## src/rtl/i2c_slave_write_receiver.sv

```systemverilog
// Byte-level I2C slave receive engine: matches its own address for writes,
// ACKs every data byte and hands each completed byte out with a one-cycle valid.
module i2c_slave_write_receiver #(
  parameter logic [6:0] SLAVE_ADDR = 7'h42
) (
  input  logic       clk,
  input  logic       rst,
  input  logic       synced_sda_input,
  input  logic       synced_scl_input,
  input  logic       communication_initiated,
  output logic       is_communicating,
  output logic       sda_drive_low,
  output logic       addr_match,
  output logic [7:0] rx_data,
  output logic       rx_valid
);

  typedef enum logic [2:0] {
    S_IDLE,
    S_ADDR,
    S_ADDR_ACK,
    S_DATA,
    S_DATA_ACK,
    S_IGNORE
  } state_t;

  state_t     r_state;
  state_t     w_next_state;
  logic       r_scl_q;
  logic       r_sda_q;
  logic [2:0] r_bit_cnt;
  logic [2:0] w_bit_cnt_next;
  logic [7:0] r_shift;
  logic [7:0] w_shift_next;
  logic       r_ack_drive;
  logic       w_ack_drive_next;
  logic       w_load;
  logic [7:0] r_rx_data;
  logic       r_rx_valid;

  logic       w_scl_rise;
  logic       w_scl_fall;
  logic       w_stop;
  logic       w_rstart;
  logic [7:0] w_shifted;

  assign w_scl_rise = synced_scl_input & ~r_scl_q;
  assign w_scl_fall = ~synced_scl_input & r_scl_q;
  assign w_stop     = synced_sda_input & ~r_sda_q & synced_scl_input & r_scl_q;
  assign w_rstart   = ~synced_sda_input & r_sda_q & synced_scl_input & r_scl_q;
  assign w_shifted  = {r_shift[6:0], synced_sda_input};

  // Line history resets to the idle-bus level so no edge is seen out of reset.
  always_ff @(posedge clk or posedge rst) begin
    if (rst) begin
      r_state     <= S_IDLE;
      r_scl_q     <= 1'b1;
      r_sda_q     <= 1'b1;
      r_bit_cnt   <= 3'd0;
      r_shift     <= 8'h00;
      r_ack_drive <= 1'b0;
      r_rx_data   <= 8'h00;
      r_rx_valid  <= 1'b0;
    end else begin
      r_state     <= w_next_state;
      r_scl_q     <= synced_scl_input;
      r_sda_q     <= synced_sda_input;
      r_bit_cnt   <= w_bit_cnt_next;
      r_shift     <= w_shift_next;
      r_ack_drive <= w_ack_drive_next;
      r_rx_valid  <= w_load;
      if (w_load) begin
        r_rx_data <= w_shift_next;
      end
    end
  end

  // Bus conditions outrank SCL edges; r_ack_drive tracks the two-fall ACK slot.
  always_comb begin
    w_next_state     = r_state;
    w_bit_cnt_next   = r_bit_cnt;
    w_shift_next     = r_shift;
    w_ack_drive_next = r_ack_drive;
    w_load           = 1'b0;
    if (r_state == S_IDLE) begin
      if (communication_initiated) begin
        w_next_state     = S_ADDR;
        w_bit_cnt_next   = 3'd0;
        w_shift_next     = 8'h00;
        w_ack_drive_next = 1'b0;
      end
    end else if (w_stop) begin
      w_next_state     = S_IDLE;
      w_bit_cnt_next   = 3'd0;
      w_shift_next     = 8'h00;
      w_ack_drive_next = 1'b0;
    end else if (w_rstart) begin
      w_next_state     = S_ADDR;
      w_bit_cnt_next   = 3'd0;
      w_shift_next     = 8'h00;
      w_ack_drive_next = 1'b0;
    end else begin
      case (r_state)
        S_ADDR: begin
          if (w_scl_rise) begin
            w_shift_next   = w_shifted;
            w_bit_cnt_next = r_bit_cnt + 3'd1;
            if (r_bit_cnt == 3'd7) begin
              w_next_state = (w_shifted == {SLAVE_ADDR, 1'b0}) ? S_ADDR_ACK : S_IGNORE;
            end
          end
        end
        S_ADDR_ACK, S_DATA_ACK: begin
          if (w_scl_fall) begin
            if (!r_ack_drive) begin
              w_ack_drive_next = 1'b1;
            end else begin
              w_ack_drive_next = 1'b0;
              w_bit_cnt_next   = 3'd0;
              w_next_state     = S_DATA;
            end
          end
        end
        S_DATA: begin
          if (w_scl_rise) begin
            w_shift_next   = w_shifted;
            w_bit_cnt_next = r_bit_cnt + 3'd1;
            if (r_bit_cnt == 3'd7) begin
              w_load       = 1'b1;
              w_next_state = S_DATA_ACK;
            end
          end
        end
        default: begin
        end
      endcase
    end
  end

  // Only matched write transfers reach the ACK/DATA states, so state alone gives addr_match.
  always_comb begin
    is_communicating = (r_state != S_IDLE);
    addr_match       = (r_state == S_ADDR_ACK) || (r_state == S_DATA) ||
                       (r_state == S_DATA_ACK);
    sda_drive_low    = r_ack_drive &&
                       ((r_state == S_ADDR_ACK) || (r_state == S_DATA_ACK));
    rx_data          = r_rx_data;
    rx_valid         = r_rx_valid;
  end

endmodule

```

## config.mk

```make
export PLATFORM = asap7
export DESIGN_NAME = i2c_slave_write_receiver
export DESIGN_NICKNAME = d
export VERILOG_FILES = /design/src/rtl/i2c_slave_write_receiver.sv
export SDC_FILE = /design/constraint.sdc
export NUM_CORES = 1
export LEC_CHECK = 0
export BUFFER_PORTS_ARGS = -buffer_cell BUFx3_ASAP7_75t_R
export CELL_PAD_IN_SITES_DETAIL_PLACEMENT = 1
export CELL_PAD_IN_SITES_GLOBAL_PLACEMENT = 2
export CORE_ASPECT_RATIO = 1.4
export CORE_MARGIN = 2
export CORE_UTILIZATION = 30
export CORNER = TC
export CTS_CLUSTER_DIAMETER = 20
export DETAILED_ROUTE_END_ITERATION = 10
export GPL_ROUTABILITY_DRIVEN = 0
export PLACE_DENSITY = 0.66
export SYNTH_ARGS = -nofsm -noshare
export SYNTH_HDL_FRONTEND = slang
export SYNTH_SLANG_ARGS = --single-unit
```

## constraint.sdc

```tcl
# times in ps, capacitances in fF
create_clock -name clk -period 260 [get_ports clk]
set_input_delay 13 -clock clk [delete_from_list [all_inputs] [get_ports clk]]
set_output_delay 13 -clock clk [all_outputs]
set_load 10 [all_outputs]
```

## asap7_excerpts/config.mk

```make
# From asap7/config.mk (excerpt)
# The design's config.mk overrides what is set with ?=.
export DONT_USE_CELLS          = *x1p*_ASAP7* *xp*_ASAP7*
export DONT_USE_CELLS          += SDF* ICG*
export IO_PLACER_H             ?= M4
export IO_PLACER_V             ?= M5
export PLACE_DENSITY ?= 0.60
export MIN_ROUTING_LAYER       ?= M2
export MIN_CLK_ROUTING_LAYER   ?= M4
export MAX_ROUTING_LAYER       ?= M7
```

## asap7_excerpts/tech.lef

```lef
# From asap7/lef/asap7_tech_1x_201209.lef (excerpt)
LAYER M2
  TYPE ROUTING ;
  DIRECTION HORIZONTAL ;
  WIDTH 0.018 ;
  PITCH 0.045 0.036 ;
END M2
LAYER M3
  TYPE ROUTING ;
  DIRECTION VERTICAL ;
  PITCH 0.036 ;
  WIDTH 0.018 ;
END M3
LAYER M4
  TYPE ROUTING ;
  DIRECTION HORIZONTAL ;
  PITCH 0.048 ;
  WIDTH 0.024 ;
END M4
LAYER M5
  TYPE ROUTING ;
  DIRECTION VERTICAL ;
  PITCH 0.048 ;
  WIDTH 0.024 ;
END M5
LAYER M6
  TYPE ROUTING ;
  DIRECTION HORIZONTAL ;
  PITCH 0.064 ;
  WIDTH 0.032 ;
END M6
LAYER M7
  TYPE ROUTING ;
  DIRECTION VERTICAL ;
  PITCH 0.064 ;
  WIDTH 0.032 ;
  TYPE ROUTING ;
  DIRECTION VERTICAL ;
END M7
# From asap7/lef/asap7sc7p5t_28_R_1x_220121a.lef (excerpt)
SITE asap7sc7p5t
  CLASS CORE ;
  SIZE 0.054 BY 0.270 ;
END asap7sc7p5t
```

## asap7_excerpts/setRC.tcl

```tcl
# From asap7/setRC.tcl (excerpt)
# Resistance in kohm and capacitance in fF, per um of wire. Final timing uses extracted values instead.
set_layer_rc -layer M2 -resistance 4.62311E-02 -capacitance 1.84542E-01
set_layer_rc -layer M3 -resistance 3.63251E-02 -capacitance 1.53955E-01
set_layer_rc -layer M4 -resistance 2.03083E-02 -capacitance 1.89434E-01
set_layer_rc -layer M5 -resistance 1.93005E-02 -capacitance 1.71593E-01
set_layer_rc -layer M6 -resistance 1.18619E-02 -capacitance 1.76146E-01
set_layer_rc -layer M7 -resistance 1.25311E-02 -capacitance 1.47030E-01
set_wire_rc -signal -resistance 3.23151E-02 -capacitance 1.73323E-01
set_wire_rc -clock -resistance 5.13971E-02 -capacitance 1.44549E-01
```

## asap7_excerpts/cells.lib

```liberty
/* Parts of the Liberty data used for synthesis and timing (excerpt, values as in the source). It
   holds, for a selection of cell families, the type with the most total area after synthesis of the
   first run. It also covers part of the worst setup path after layout of the first run. Some of
   that path's arcs have their delay table, with only the index points near the path's slews and
   loads. Where several tables fit an arc's edges, the slowest sets its delay; tables that set no
   delay on this path are left out. The other tables are samples, cut to their first index points.
   All files have the units and conditions of the first. Other cells, attributes and tables are
   omitted. */
/* asap7/lib/NLDM/asap7sc7p5t_AO_RVT_TT_nldm_211120.lib.gz */
library (asap7sc7p5t_AO_RVT_TT_nldm_211120) {
  delay_model : table_lookup;
  capacitive_load_unit (1,ff);
  leakage_power_unit : "1pW";
  time_unit : "1ps";
  voltage_unit : "1V";
  input_threshold_pct_fall : 50;
  input_threshold_pct_rise : 50;
  nom_temperature : 25;
  nom_voltage : 0.7;
  output_threshold_pct_fall : 50;
  output_threshold_pct_rise : 50;
  slew_lower_threshold_pct_fall : 10;
  slew_lower_threshold_pct_rise : 10;
  slew_upper_threshold_pct_fall : 90;
  slew_upper_threshold_pct_rise : 90;
  operating_conditions (PVT_0P7V_25C) {
    process : 1;
    temperature : 25;
    voltage : 0.7;
  }
  lu_table_template (delay_template_7x7_x1) {
    variable_1 : input_net_transition;
    variable_2 : total_output_net_capacitance;
  }
  cell (AO21x1_ASAP7_75t_R) {
    area : 0.08748;
    leakage_power () {
      value : 121.333;
    }
    pin (Y) {
      direction : output;
      function : "(A1 * A2) + (B)";
      timing () {
        related_pin : "B";
        timing_sense : positive_unate;
        timing_type : combinational;
        when : "(!A1 * A2)";
        cell_fall (delay_template_7x7_x1) {
          index_1 ("10, 20, 40");
          index_2 ("0.72, 1.44, 2.88");
          values ( \
            "22.0584, 25.1099, 30.3734", \
            "24.6174, 27.6486, 32.9208", \
            "28.9417, 32.0751, 37.433" \
          );
        }
      }
    }
    pin (A1) {
      direction : input;
      capacitance : 0.556025;
      rise_capacitance : 0.556025;
      fall_capacitance : 0.547479;
    }
    pin (A2) {
      direction : input;
      capacitance : 0.57002;
      rise_capacitance : 0.57002;
      fall_capacitance : 0.56961;
    }
    pin (B) {
      direction : input;
      capacitance : 0.570737;
      rise_capacitance : 0.56451;
      fall_capacitance : 0.570737;
    }
  }
}
/* asap7/lib/NLDM/asap7sc7p5t_INVBUF_RVT_TT_nldm_220122.lib.gz */
library (asap7sc7p5t_INVBUF_RVT_TT_nldm_211120) {
  lu_table_template (delay_template_7x7_x1) {
    variable_1 : input_net_transition;
    variable_2 : total_output_net_capacitance;
  }
  cell (BUFx3_ASAP7_75t_R) {
    area : 0.08748;
    pin (Y) {
      direction : output;
      function : "A";
      timing () {
        related_pin : "A";
        timing_sense : positive_unate;
        timing_type : combinational;
        cell_fall (delay_template_7x7_x1) {
          index_1 ("20, 40, 80, 160");
          index_2 ("1.44, 2.88");
          values ( \
            "22.0225, 24.2364", \
            "28.2286, 30.5576", \
            "36.802, 39.3076", \
            "48.5232, 51.374" \
          );
        }
      }
    }
    pin (A) {
      direction : input;
      capacitance : 0.62959;
      rise_capacitance : 0.62959;
      fall_capacitance : 0.629566;
    }
  }
  cell (INVx1_ASAP7_75t_R) {
    area : 0.04374;
    leakage_power () {
      value : 51.1588;
    }
    pin (Y) {
      direction : output;
      function : "!A";
    }
    pin (A) {
      direction : input;
      capacitance : 0.619928;
      rise_capacitance : 0.619928;
      fall_capacitance : 0.619647;
    }
  }
}
/* asap7/lib/NLDM/asap7sc7p5t_OA_RVT_TT_nldm_211120.lib.gz */
library (asap7sc7p5t_OA_RVT_TT_nldm_211120) {
  cell (OA21x2_ASAP7_75t_R) {
    area : 0.10206;
    leakage_power () {
      value : 177.822;
    }
    pin (Y) {
      direction : output;
      function : "(A1 * B) + (A2 * B)";
    }
    pin (A1) {
      direction : input;
      capacitance : 0.554684;
      rise_capacitance : 0.547145;
      fall_capacitance : 0.554684;
    }
    pin (A2) {
      direction : input;
      capacitance : 0.584891;
      rise_capacitance : 0.583924;
      fall_capacitance : 0.584891;
    }
    pin (B) {
      direction : input;
      capacitance : 0.572654;
      rise_capacitance : 0.572654;
      fall_capacitance : 0.565111;
    }
  }
}
/* asap7/lib/NLDM/asap7sc7p5t_SEQ_RVT_TT_nldm_220123.lib */
library (asap7sc7p5t_SEQ_RVT_TT_nldm_220123) {
  lu_table_template (delay_template_7x7) {
    variable_1 : input_net_transition;
    variable_2 : total_output_net_capacitance;
  }
  power_lut_template (passive_power_template_7x1) {
    variable_1 : input_transition_time;
  }
  cell (DFFASRHQNx1_ASAP7_75t_R) {
    area : 0.37908;
    leakage_power () {
      value : 288.555;
    }
    pin (QN) {
      direction : output;
      function : "IQN";
      timing () {
        related_pin : "CLK";
        timing_sense : non_unate;
        timing_type : rising_edge;
        cell_fall (delay_template_7x7) {
          index_1 ("20, 40, 80, 160");
          index_2 ("2.88, 5.76");
          values ( \
            "72.3062, 85.7377", \
            "77.9739, 91.4094", \
            "86.1947, 99.6339", \
            "97.4044, 110.844" \
          );
        }
      }
    }
    pin (CLK) {
      direction : input;
      capacitance : 0.462899;
      rise_capacitance : 0.462899;
      fall_capacitance : 0.461096;
      internal_power () {
        when : "(!D * !RESETN * !SETN * !QN)";
        rise_power (passive_power_template_7x1) {
          index_1 ("5, 10, 20");
          values ( \
            "0.267014, 0.264108, 0.259228" \
          );
        }
      }
    }
    pin (D) {
      direction : input;
      capacitance : 0.561679;
      rise_capacitance : 0.561679;
      fall_capacitance : 0.558755;
    }
    pin (RESETN) {
      direction : input;
      capacitance : 0.73979;
      rise_capacitance : 0.73979;
      fall_capacitance : 0.737324;
    }
    pin (SETN) {
      direction : input;
      capacitance : 1.07945;
      rise_capacitance : 1.07724;
      fall_capacitance : 1.07945;
    }
    ff (IQN,IQNN) {
      clear : "!SETN";
      clocked_on : "CLK";
      next_state : "!D";
      preset : "!RESETN";
    }
  }
}
/* asap7/lib/NLDM/asap7sc7p5t_SIMPLE_RVT_TT_nldm_211120.lib.gz */
library (asap7sc7p5t_SIMPLE_RVT_TT_nldm_211120) {
  lu_table_template (delay_template_7x7_x1) {
    variable_1 : input_net_transition;
    variable_2 : total_output_net_capacitance;
  }
  cell (NOR2x1_ASAP7_75t_R) {
    area : 0.08748;
    pin (Y) {
      direction : output;
      function : "(!A * !B)";
      timing () {
        related_pin : "B";
        timing_sense : negative_unate;
        timing_type : combinational;
        cell_rise (delay_template_7x7_x1) {
          index_1 ("5, 10");
          index_2 ("0.72, 1.44, 2.88");
          values ( \
            "8.21993, 11.1629, 16.8677", \
            "9.71345, 12.7294, 18.3724" \
          );
        }
      }
    }
    pin (A) {
      direction : input;
      capacitance : 1.00136;
      rise_capacitance : 0.963743;
      fall_capacitance : 1.00136;
    }
    pin (B) {
      direction : input;
      capacitance : 1.01718;
      rise_capacitance : 1.01718;
      fall_capacitance : 1.01471;
    }
  }
}
```

Use of the excerpt's cells after synthesis of the first run
{"lib_cell": "DFFASRHQNx1", "count": 25, "area_um2": 9.477}
{"lib_cell": "OA21x2", "count": 12, "area_um2": 1.225}
{"lib_cell": "AO21x1", "count": 11, "area_um2": 0.962}
{"lib_cell": "INVx1", "count": 20, "area_um2": 0.875}
{"lib_cell": "NOR2x1", "count": 4, "area_um2": 0.350}
{"lib_cell": "BUFx3", "count": 2, "area_um2": 0.175}
{"lib_cell": "types not in the excerpt (28)", "count": 63, "area_um2": 7.902}
{"lib_cell": "total", "count": 137, "area_um2": 20.966}

Cell delays on the worst setup path of the routed design of the first run
With extracted wires. A load is pins plus wire; the timer also models wire resistance, so a delay can differ from the table's value at that load.
{"block": "layout_launch", "path_kind": "reg2reg", "launch_clock_arrival_ps": 51.7}
{"lib_cell": "DFFASRHQNx1", "arc": "CLK->QN", "edge_in_out": "rise->fall", "input_wire_delay_ps": 0.0, "input_transition_ps": 46.0, "load_cap_fF": 3.52, "arc_delay_ps": 81.9, "out_arrival_ps": 133.6}
{"lib_cell": "BUFx3", "arc": "A->Y", "edge_in_out": "fall->fall", "input_wire_delay_ps": 0.7, "input_transition_ps": 43.8, "load_cap_fF": 2.36, "arc_delay_ps": 30.5, "out_arrival_ps": 164.8}
{"lib_cell": "AO21x1", "arc": "B->Y", "edge_in_out": "fall->fall", "input_wire_delay_ps": 0.1, "input_transition_ps": 11.3, "load_cap_fF": 0.77, "arc_delay_ps": 22.6, "out_arrival_ps": 187.5}
{"lib_cell": "OA21x2", "arc": "B->Y", "edge_in_out": "fall->fall", "input_wire_delay_ps": 0.1, "input_transition_ps": 11.1, "load_cap_fF": 2.23, "arc_delay_ps": 20.6, "out_arrival_ps": 208.2}
{"lib_cell": "OA221x2", "arc": "A1->Y", "edge_in_out": "fall->fall", "input_wire_delay_ps": 0.3, "input_transition_ps": 14.3, "load_cap_fF": 4.80, "arc_delay_ps": 46.1, "out_arrival_ps": 254.6}
{"lib_cell": "BUFx3", "arc": "A->Y", "edge_in_out": "fall->fall", "input_wire_delay_ps": 0.4, "input_transition_ps": 26.5, "load_cap_fF": 1.11, "arc_delay_ps": 23.5, "out_arrival_ps": 278.6}
{"lib_cell": "NOR2x1", "arc": "B->Y", "edge_in_out": "fall->rise", "input_wire_delay_ps": 0.1, "input_transition_ps": 7.7, "load_cap_fF": 0.66, "arc_delay_ps": 8.8, "out_arrival_ps": 287.4}
{"lib_cell": "AO21x1", "arc": "B->Y", "edge_in_out": "rise->rise", "input_wire_delay_ps": 0.0, "input_transition_ps": 15.0, "load_cap_fF": 0.63, "arc_delay_ps": 16.6, "out_arrival_ps": 304.1}
{"block": "layout_path_end", "arrival_ps": 304.1, "required_ps": 302.2, "path_slack_ps": -1.9}

==> impl_metrics.tcl, run 1 <==
set metrics [dict create \
    clk_pin_slew_ps 48 \
    core-area_um2 67.71 \
    crit_path_start_kind "flop" \
    ys_types 34 \
    slew_violations 0 \
    post-route-period-util 1.007 \
    synth_comb_area_leader "compound AO/OA/AOI/OAI gates" \
    grt_usage 0.03702 \
    fin_ws_ps -1.935 \
    hold_viol 0 \
    die_w_um 11.07 \
    grt_pass1_vias 1547 \
    rsz0062_at_grt "yes" \
    violations "setup timing" \
    cp-end-kind "flop" \
    synth_area_leaders "DFFASRHQNx1 45%, OA21x2 5.8%, OAI22x1 4.9%" \
    placementRows 36 \
    die_h_um 13.89 \
    clk_latency_ps 53 \
    max_cap_viol_count 0 \
    critPathKind "flop to flop" \
    power_density_mw_per_mm2 23470 \
    grt_overflow 0 \
    dr.pass1.iters 3 \
    drt-vias-per-instance 5.491 \
    avgSynthCellArea_um2 0.1530 \
    cts_max_level 1 \
    slowest_stage "DFFASRHQNx1" \
    cts.path.max_buffers 2 \
    cp_max_fo 5 \
    p_switching_mw 0.3066 \
    die_area_um2 153.7 \
    finalPower_mw 0.6518 \
    drt_wl_total_um 455 \
    diodes 0 \
    slowest_delay_ps 82 \
    post-place-ws_ps -0.8946 \
    p_leak_nw 19.85 \
    path_cells "BUFx3, AO21x1, OA21x2, OA221x2, BUFx3, NOR2x1, AO21x1" \
    seq_area_frac_synth 0.4520 \
    synth_simple_gate_area_frac 0.1488 \
    cts-root-buf "BUFx2" \
    boundaryPins 17 \
    first_iter_violations 33 \
    area_growth_pct 32.48 \
    sequentialPowerShare 0.283 \
    critPathArrivalTime_ps 304 \
    route.detailed.drc 0 \
    dp_hpwl_um 360.3 \
    drive_gt1_frac 0.4039 \
    syn-cell-area_um2 20.97 \
    tightest_slew_ps 115.5 \
    peakVddDrop_mv 4.228 \
    yosys_warnings 1 \
    synth_fa_ha_area_frac 0 \
    combPwrFrac 0.637 \
    synth_compound_area_frac 0.2789 \
    grt_max_degree 16 \
    slew_headroom 0.6390 \
    skew_ps 5.763 \
    worstPathRequired_ps 302 \
    hp-class "input port to async pin" \
    cts_made_buffers 3 \
    synth_xor_area_frac 0.02364 \
    syn-instance-count 137 \
    internal_power_mw 0.3453 \
    timing.fmax_ghz 3.818 \
    grt_pass1_wl_um 741 \
    num-nets-final 209 \
    ys_ff_latch 25 \
    vias 1510 \
    switching_share 0.4703 \
    finalSetupViolations 2 \
    initial_core_util 0.3096 \
    period_minus_slack_ps 261.9 \
    yosys.area.top_type "DFFASRHQNx1" \
    clkPwrFrac 0.080 \
    status "complete, but fails checks" \
    ant_nets 0 \
    synth_top_area_frac 0.4520 \
    clock_sinks 25 \
    wl_per_cell_um 1.655 \
    cts_tree "done" \
    port_buffers 16 \
]
-- flip-flops by register name, summed over array words and instances (netlist names) --
register	count
r_ack_drive	1
r_bit_cnt	3
r_scl_q	1
r_sda_q	1
r_shift	7
r_state	3
rx_data	8
rx_valid	1
-- synthesized netlist by cell type (all sizes together) --
| library cell | n |
|---|---|
| DFFASRHQN | 25 |
| INV | 23 |
| OA21 | 12 |
| AO21 | 11 |
| BUF | 7 |
| OAI21 | 7 |
| OAI22 | 7 |
| AND2 | 5 |
| NOR2 | 5 |
| AND3 | 4 |
| OR3 | 4 |
| OR4 | 4 |
| AND4 | 3 |
| AO32 | 3 |
| NAND2 | 3 |
| AO221 | 2 |
| OA31 | 2 |
| XOR2 | 2 |
| AO31 | 1 |
| AOI21 | 1 |
| AOI22 | 1 |
| NOR3 | 1 |
| OA221 | 1 |
| OR2 | 1 |
| TIEHI | 1 |
| XNOR2 | 1 |
-- metal layers --
layer,routed length (um),global-route usage,vias to the layer above,part of all wire
M1,-,-,578,-
M5,13,0.01027,0,0.029
M6,0,0,0,0
M2,163,0.06950,864,0.36
M3,255,0.08710,53,0.56
M4,23,0.01041,15,0.051
M7,0,0,-,0
-- power by group through the flow --
stage / combinational [mW] / clock [mW] / sequential, mW
after global placement: 0.379 / 0 / 0.192
after global routing: 0.432 / 0.0566 / 0.187
after detailed placement: 0.382 / 0 / 0.194
final: 0.415 / 0.0523 / 0.184
after CTS: 0.409 / 0.0539 / 0.184
after floorplan: 0.307 / 0 / 0.190
-- metrics by stage --
stage	std cells	hold WS, ps	instance area, um2	utilization	setup TNS [ps]
after global routing	275	10.83	27.77	0.4102	-21.44
after global placement	256	26.22	25.94	0.3831	0
after CTS	274	9.691	27.51	0.4063	-2.373
after detailed placement	256	26.40	25.94	0.3831	-0.8946
final	275	10.26	27.77	0.4102	-2.852
after floorplan	161	2.624	22.03	-	0
-- cell families after synthesis --
group                  Yosys count
AND/OR/NAND/NOR                 30
other                            1
XOR/XNOR                         3
flip-flops                      25
buffers and inverters           30
AO/OA/AOI/OAI                   48
-- cell type report --
type / instances / area [um2]
Tap cell: 72 / 2.100
Sequential cell: 25 / 9.477
Clock buffer: 3 / 0.2187
Clock inverter: 1 / 0.08748
Timing Repair Buffer: 45 / 4.126
Inverter: 23 / 1.137
Multi-Input combinational cell: 81 / 9.535
Fill cell: 429 / 39.93
Tie cell: 25 / 1.094
-- final timing paths --
path | start | end | slack (ps) | cells past startpoint
min in group clk | communication_initiated | r_ack_drive | 11 | 5
min | rst | rx_data[0] | 10 | 4
min reg2reg | r_shift[6] | r_shift[6] | 58 | 1
max in group asynchronous | rst | r_shift[0] | 165 | 5
max reg2reg | r_state[0] | r_bit_cnt[0] | -2 | 7
max | r_state[0] | r_bit_cnt[0] | -2 | 7
-- timing repair --
item | 4_1_cts | 5_1_grt
resized for setup | 3 | 5
hold buffers | 9 | 0
setup endpoints to repair | 18 | 7
pin swaps | 2 | 4
hold endpoints to repair | 15 | 0
cloned | 0 | 0
setup buffers | 5 | 1
-- worst max-delay path: cells and delay by family (launching register included) --
family	cells	cell delay (ps)
and+or+nand+nor	1	9
AOI/OAI and AO/OA	4	106
buffers and inverters	2	54
DFF	1	82
-- cells in the final DEF, fill, tap and decap left out, types with 4 or more instances in the layout --
master	instances
BUFx3	30
DFFASRHQNx1	25
TIEHIx1	25
INVx1	19
OA21x2	12
BUFx2	12
AO21x1	11
OAI21x1	7
OAI22x1	7
BUFx6f	5
NOR2x1	4
AND2x2	4
OR3x1	4
(Power assumes the default switching activity.)
==> inputs of run 2 (changes only) <==
--- a/config.mk
+++ b/config.mk
@@ -15,7 +15,7 @@
 export CTS_CLUSTER_DIAMETER = 20
 export DETAILED_ROUTE_END_ITERATION = 10
 export GPL_ROUTABILITY_DRIVEN = 0
-export PLACE_DENSITY = 0.66
+export PLACE_DENSITY = 0.63
 export SYNTH_ARGS = -nofsm -noshare
 export SYNTH_HDL_FRONTEND = slang
 export SYNTH_SLANG_ARGS = --single-unit
==> run 2 against run 1 <==
The flow still finishes with violations (setup timing); die area unchanged; first-iteration DRC count down 15%; combinational power up 1%; non-clock buffer count unchanged; setup slack worse by 0.53 ps; sequential power about the same; highest routed layer unchanged.
==> impl_metrics.tcl, run 2 (synthesized netlist as in run 1, its figures left out) <==
set metrics [dict create \
    placementRows 36 \
    wl_m2_um 153 \
    grt_max_degree 18 \
    clk_latency_ps 52 \
    die_w_um 11.07 \
    status "complete, but fails checks" \
    postLayoutCoreUtil 0.4096 \
    cp_max_fo 5 \
    initial_core_util 0.3096 \
    timing.fmax_ghz 3.810 \
    layout_commonest_cell "BUFx3" \
    cts_made_buffers 3 \
    dr.max_layer_used "M5" \
    drive_gt1_frac 0.4039 \
    core-area_um2 67.71 \
    ant_nets 0 \
    grt_usage 0.03644 \
    dp_hpwl_um 363.4 \
    dr.pass1.iters 4 \
    route.detailed.drc 0 \
    cp-end-kind "flop" \
    slew_headroom 0.5264 \
    wl_m3_um 264 \
    die_area_um2 153.7 \
    crit_path_start_kind "flop" \
    grt_pass1_wl_um 736 \
    finalPower_mw 0.6524 \
    critPathArrivalTime_ps 299 \
    grt_overflow 0 \
    slew_violations 0 \
    r2r-end "r_state[0]" \
    cts_max_level 1 \
    hp-class "input port to async pin" \
    largest_reg_flops 8 \
    r2r_slack_ps -2 \
    port_buffers 16 \
    vias 1481 \
    clk_pin_slew_ps 47 \
    boundaryPins 17 \
    cts-root-buf "BUFx2" \
    hold_viol 0 \
    power_density_mw_per_mm2 23520 \
    worstReg2RegStart "r_state[1]" \
    finalInstanceArea_um2 27.73 \
    drt_wl_total_um 450 \
    period_minus_slack_ps 262.5 \
    area_growth_pct 32.27 \
    critPathKind "flop to flop" \
    drt-vias-per-instance 5.385 \
    max_cap_viol_count 0 \
    clock_sinks 25 \
    diodes 0 \
    finalSetupViolations 2 \
    rsz0062_at_grt "yes" \
    post-route-period-util 1.009 \
    tightest_slew_ps 151.5 \
    m4_length_um 17 \
    cts_tree "done" \
    worstPathRequired_ps 297 \
    grt_pass1_vias 1523 \
    cts.path.max_buffers 2 \
    violations "setup timing" \
    mostFrequentLayoutCells "31 x BUFx3, 25 x DFFASRHQNx1, 25 x TIEHIx1, 19 x INVx1, 12 x OA21x2" \
    peakVddDrop_mv 3.616 \
    fin_ws_ps -2.469 \
    ff2ff_path_depth 5 \
    skew_ps 6.056 \
    wl_per_cell_um 1.636 \
    num-nets-final 209 \
    first_iter_violations 28 \
    die_h_um 13.89 \
    place_area_um2 25.94 \
    p_leak_nw 19.79 \
]
[run 2: cell count changes in the layout (fill, tap and decap cells not counted)]
cell    previous run  this run
BUFx3             30        31
AND2x4             1         0
AND2x2             4         5
BUFx2             12        11
[run 2: worst max-delay path by stage]
stage / from / end / slack, ps
after floorplan: r_state[2] / r_state[0] / 0.9
after global placement: r_state[2] / r_state[0] / 6
after global routing: r_state[1] / r_state[0] / -7
final: r_state[1] / r_state[0] / -2
after detailed placement: r_state[1] / r_state[0] / 1
after CTS: r_state[1] / r_state[0] / -4
[run 2: layout make-up]
class,count,area (um2)
Inverter,23,1.137
Fill cell,431,39.98
Tap cell,72,2.100
Sequential cell,25,9.477
Tie cell,25,1.094
Clock buffer,3,0.2187
Multi-Input combinational cell,81,9.477
Clock inverter,1,0.08748
Timing Repair Buffer,45,4.141
[run 2: per-layer routing]
metal,global-route usage,up-vias
M3,0.08573,45
M2,0.06725,840
M6,0,0
M4,0.009365,18
M7,0,-
M5,0.01237,0
M1,-,578
[run 2: critical path, cell delays in order, from the launching register on]
cell and delay [ps]:
DFFASRHQNx1 86, AND2x2 34, AO32x1 35, AO221x2 46, NAND2x2 18, OA31x2 28
[run 2: stage by stage]
step,setup TNS (ps),hold slack [ps],std cells,setup WS (ps)
2_1_floorplan,0,2.624,161,0.8692
3_3_place_gp,0,26.26,256,6.369
3_5_place_dp,0,26.64,256,1.063
4_1_cts,-7.252,5.119,271,-3.824
5_1_grt,-27.02,4.788,275,-7.118
6_report,-2.950,3.079,275,-2.469
[run 2: power breakdown]
| part | switching, mW | internal [mW] |
|---|---|---|
| Clock | 0.0370 | 0.0140 |
| Combinational | 0.242 | 0.178 |
| Sequential | 0.0271 | 0.155 |
| Total | 0.306 | 0.346 |
[run 2: what timing repair did]
action                                 4_1_cts  5_1_grt
hold buffers                                 8        0
pin swaps                                    8        3
gates resized for setup                      6        1
setup endpoints to repair                   10       21
setup buffers                                3        4
endpoints found under the hold margin       18        0
==> inputs of run 3 (changes only) <==
--- a/config.mk
+++ b/config.mk
@@ -9,13 +9,15 @@
 export CELL_PAD_IN_SITES_DETAIL_PLACEMENT = 1
 export CELL_PAD_IN_SITES_GLOBAL_PLACEMENT = 2
 export CORE_ASPECT_RATIO = 1.4
-export CORE_MARGIN = 2
+export CORE_MARGIN = 1.2
 export CORE_UTILIZATION = 30
 export CORNER = TC
 export CTS_CLUSTER_DIAMETER = 20
 export DETAILED_ROUTE_END_ITERATION = 10
 export GPL_ROUTABILITY_DRIVEN = 0
+export GPL_TIMING_DRIVEN = 0
 export PLACE_DENSITY = 0.63
+export SLEW_MARGIN = 10
 export SYNTH_ARGS = -nofsm -noshare
 export SYNTH_HDL_FRONTEND = slang
 export SYNTH_SLANG_ARGS = --single-unit
==> run 3 against run 2 <==
The flow still finishes with violations (setup timing); sequential cell count did not move; clock power down 1%; non-clock buffer count rose by 3; cell area increased by 2.8%; routed wire length increased by 1.3%; total power rose by 2.0%; die area fell by 24%; global-route usage is 1.3 points higher; via count up 0.34%; fmax is 0.31% higher; setup slack gained 0.81 ps; first-iteration DRC count up 25%.
==> impl_metrics.tcl, run 3 (synthesized netlist as in run 1, its figures left out) <==
set metrics [dict create \
    die_h_um 12.29 \
    max_cap_viol_count 0 \
    hold_viol 0 \
    drive_gt1_frac 0.4078 \
    crit_path_start_kind "flop" \
    power_density_mw_per_mm2 23320 \
    layout_commonest_cell "BUFx3" \
    finalInstanceArea_um2 28.52 \
    grt_overflow 0 \
    internal_power_mw 0.3595 \
    initial_core_util 0.3073 \
    crit_start "r_state[1]" \
    area_growth_pct 36.02 \
    rsz0062_at_grt "yes" \
    finalSetupViolations 2 \
    cts_tree "done" \
    worstReg2RegStart "r_state[1]" \
    boundaryPins 17 \
    clock_sinks 25 \
    cp_max_fo 5 \
    first_iter_violations 35 \
    largest_reg_flops 8 \
    endpoint "r_bit_cnt[0]" \
    r2r-end "r_bit_cnt[0]" \
    peakVddDrop_mv 3.970 \
    fin_ws_ps -1.656 \
    clkPwrFrac 0.076 \
    switching_share 0.4595 \
    ff2ff_path_depth 8 \
    dp_hpwl_um 324.8 \
    status "complete, but fails checks" \
    p_leak_nw 21.66 \
    skew_ps 4.829 \
    timing.fmax_ghz 3.822 \
    post-place-ws_ps -20.48 \
    cts_max_level 1 \
    die_area_um2 116.3 \
    drt-vias-per-instance 5.345 \
    slowest_delay_ps 74 \
    grt_usage 0.04904 \
    combPwrFrac 0.645 \
    grt_pass1_wl_um 721 \
    cts.path.max_buffers 2 \
    grt_pass1_vias 1495 \
    r2r_slack_ps -2 \
    wl_per_cell_um 1.640 \
    whs_ps 7.519 \
    mostFrequentLayoutCells "30 x BUFx3, 25 x DFFASRHQNx1, 25 x TIEHIx1, 19 x INVx1, 12 x OA21x2" \
    hold_depth 4 \
    cts_made_buffers 3 \
    critPathKind "flop to flop" \
    placementRows 36 \
    diodes 0 \
    critPathArrivalTime_ps 302 \
    cp-end-kind "flop" \
    clk_latency_ps 50 \
    p_switching_mw 0.3056 \
    cts-root-buf "BUFx2" \
    port_buffers 16 \
    clk_pin_slew_ps 43 \
    worstPathRequired_ps 300 \
    period_minus_slack_ps 261.7 \
    post-route-period-util 1.006 \
    num-nets-final 212 \
    slew_headroom 0.2965 \
    sequentialPowerShare 0.280 \
    core-area_um2 68.23 \
    crit_family "flip-flops" \
    place_area_um2 25.53 \
    drt_wl_total_um 456 \
    hold_start "synced_scl_input" \
    slew_violations 0 \
    tightest_slew_ps 225.1 \
    path_cells "BUFx6f, AND3x4, INVx5, OR2x6, OA221x2, BUFx3, NOR2x1, AO21x1" \
    route.detailed.drc 0 \
    die_w_um 9.465 \
    violations "setup timing" \
    vias 1486 \
    dr.pass1.iters 3 \
    cp.depth 8 \
    slowest_stage "DFFASRHQNx1" \
    ant_nets 0 \
    path_buf_inv 3 \
    grt_max_degree 26 \
    hp-class "input port to flop" \
]
run 3: changes by cell type in the layout (fill, tap and decap cells not counted):
cell / previous run / this run
BUFx3: 31 / 30
INVx2: 2 / 1
OR4x2: 1 / 0
OR4x1: 3 / 4
INVx3: 0 / 1
BUFx6f: 5 / 9
BUFx12f: 0 / 1
INVx4: 2 / 1
AND2x2: 5 / 3
AND2x4: 0 / 2
run 3: power groups by stage:
stage / registers (mW) / logic, mW / clock network, mW
2_1_floorplan: 0.190 / 0.307 / 0
3_3_place_gp: 0.195 / 0.368 / 0
3_5_place_dp: 0.196 / 0.369 / 0
4_1_cts: 0.186 / 0.404 / 0.0515
5_1_grt: 0.189 / 0.445 / 0.0547
6_report: 0.186 / 0.429 / 0.0503
run 3: layer usage:
metal | vias up | track usage | wire length (um)
M7 | - | 0 | 0
M6 | 0 | 0 | 0
M5 | 0 | 0.01582 | 15
M4 | 17 | 0.009217 | 15
M3 | 47 | 0.1154 | 266
M2 | 837 | 0.09469 | 158
M1 | 585 | - | -
run 3: repair_timing:
action	in CTS	in global routing
gates cloned	1	0
setup buffers	7	11
setup endpoints to repair	21	17
hold buffers	7	0
pin swaps	5	7
endpoints found under the hold margin	4	0
gates resized for setup	6	8
run 3: through the flow:
stage | power [mW] | cells | util | setup TNS, ps
after floorplan | 0.4975 | 161 | - | 0
after global placement | 0.5635 | 249 | 0.3741 | -85.25
after detailed placement | 0.5656 | 249 | 0.3741 | -99.24
after CTS | 0.6420 | 267 | 0.3991 | -0.6855
after global routing | 0.6888 | 278 | 0.4179 | -27.99
final | 0.6651 | 278 | 0.4179 | -1.794
run 3: worst reg2reg max path: cells and delay by family, from the launching register on:
family	cells	stage delay, ps
buffers and inverters	3	58
flip-flops	1	74
AO/OA/AOI/OAI	2	52
AND/OR/NAND/NOR	3	67
run 3: cell type report:
cell class / instances / area, um2
Buffer: 6 / 0.9623
Timing Repair Buffer: 42 / 3.864
Tap cell: 72 / 2.100
Clock buffer: 4 / 0.2916
Inverter: 23 / 1.152
Multi-Input combinational cell: 81 / 9.579
Fill cell: 436 / 39.72
Tie cell: 25 / 1.094
Sequential cell: 25 / 9.477
run 3: how the worst min path moves through the flow:
stage                     slack (ps)       to
final                              8  r_scl_q
after CTS                          6  r_scl_q
after global placement            19  r_scl_q
after global routing               5  r_scl_q
after floorplan                    3  r_scl_q
after detailed placement          19  r_scl_q
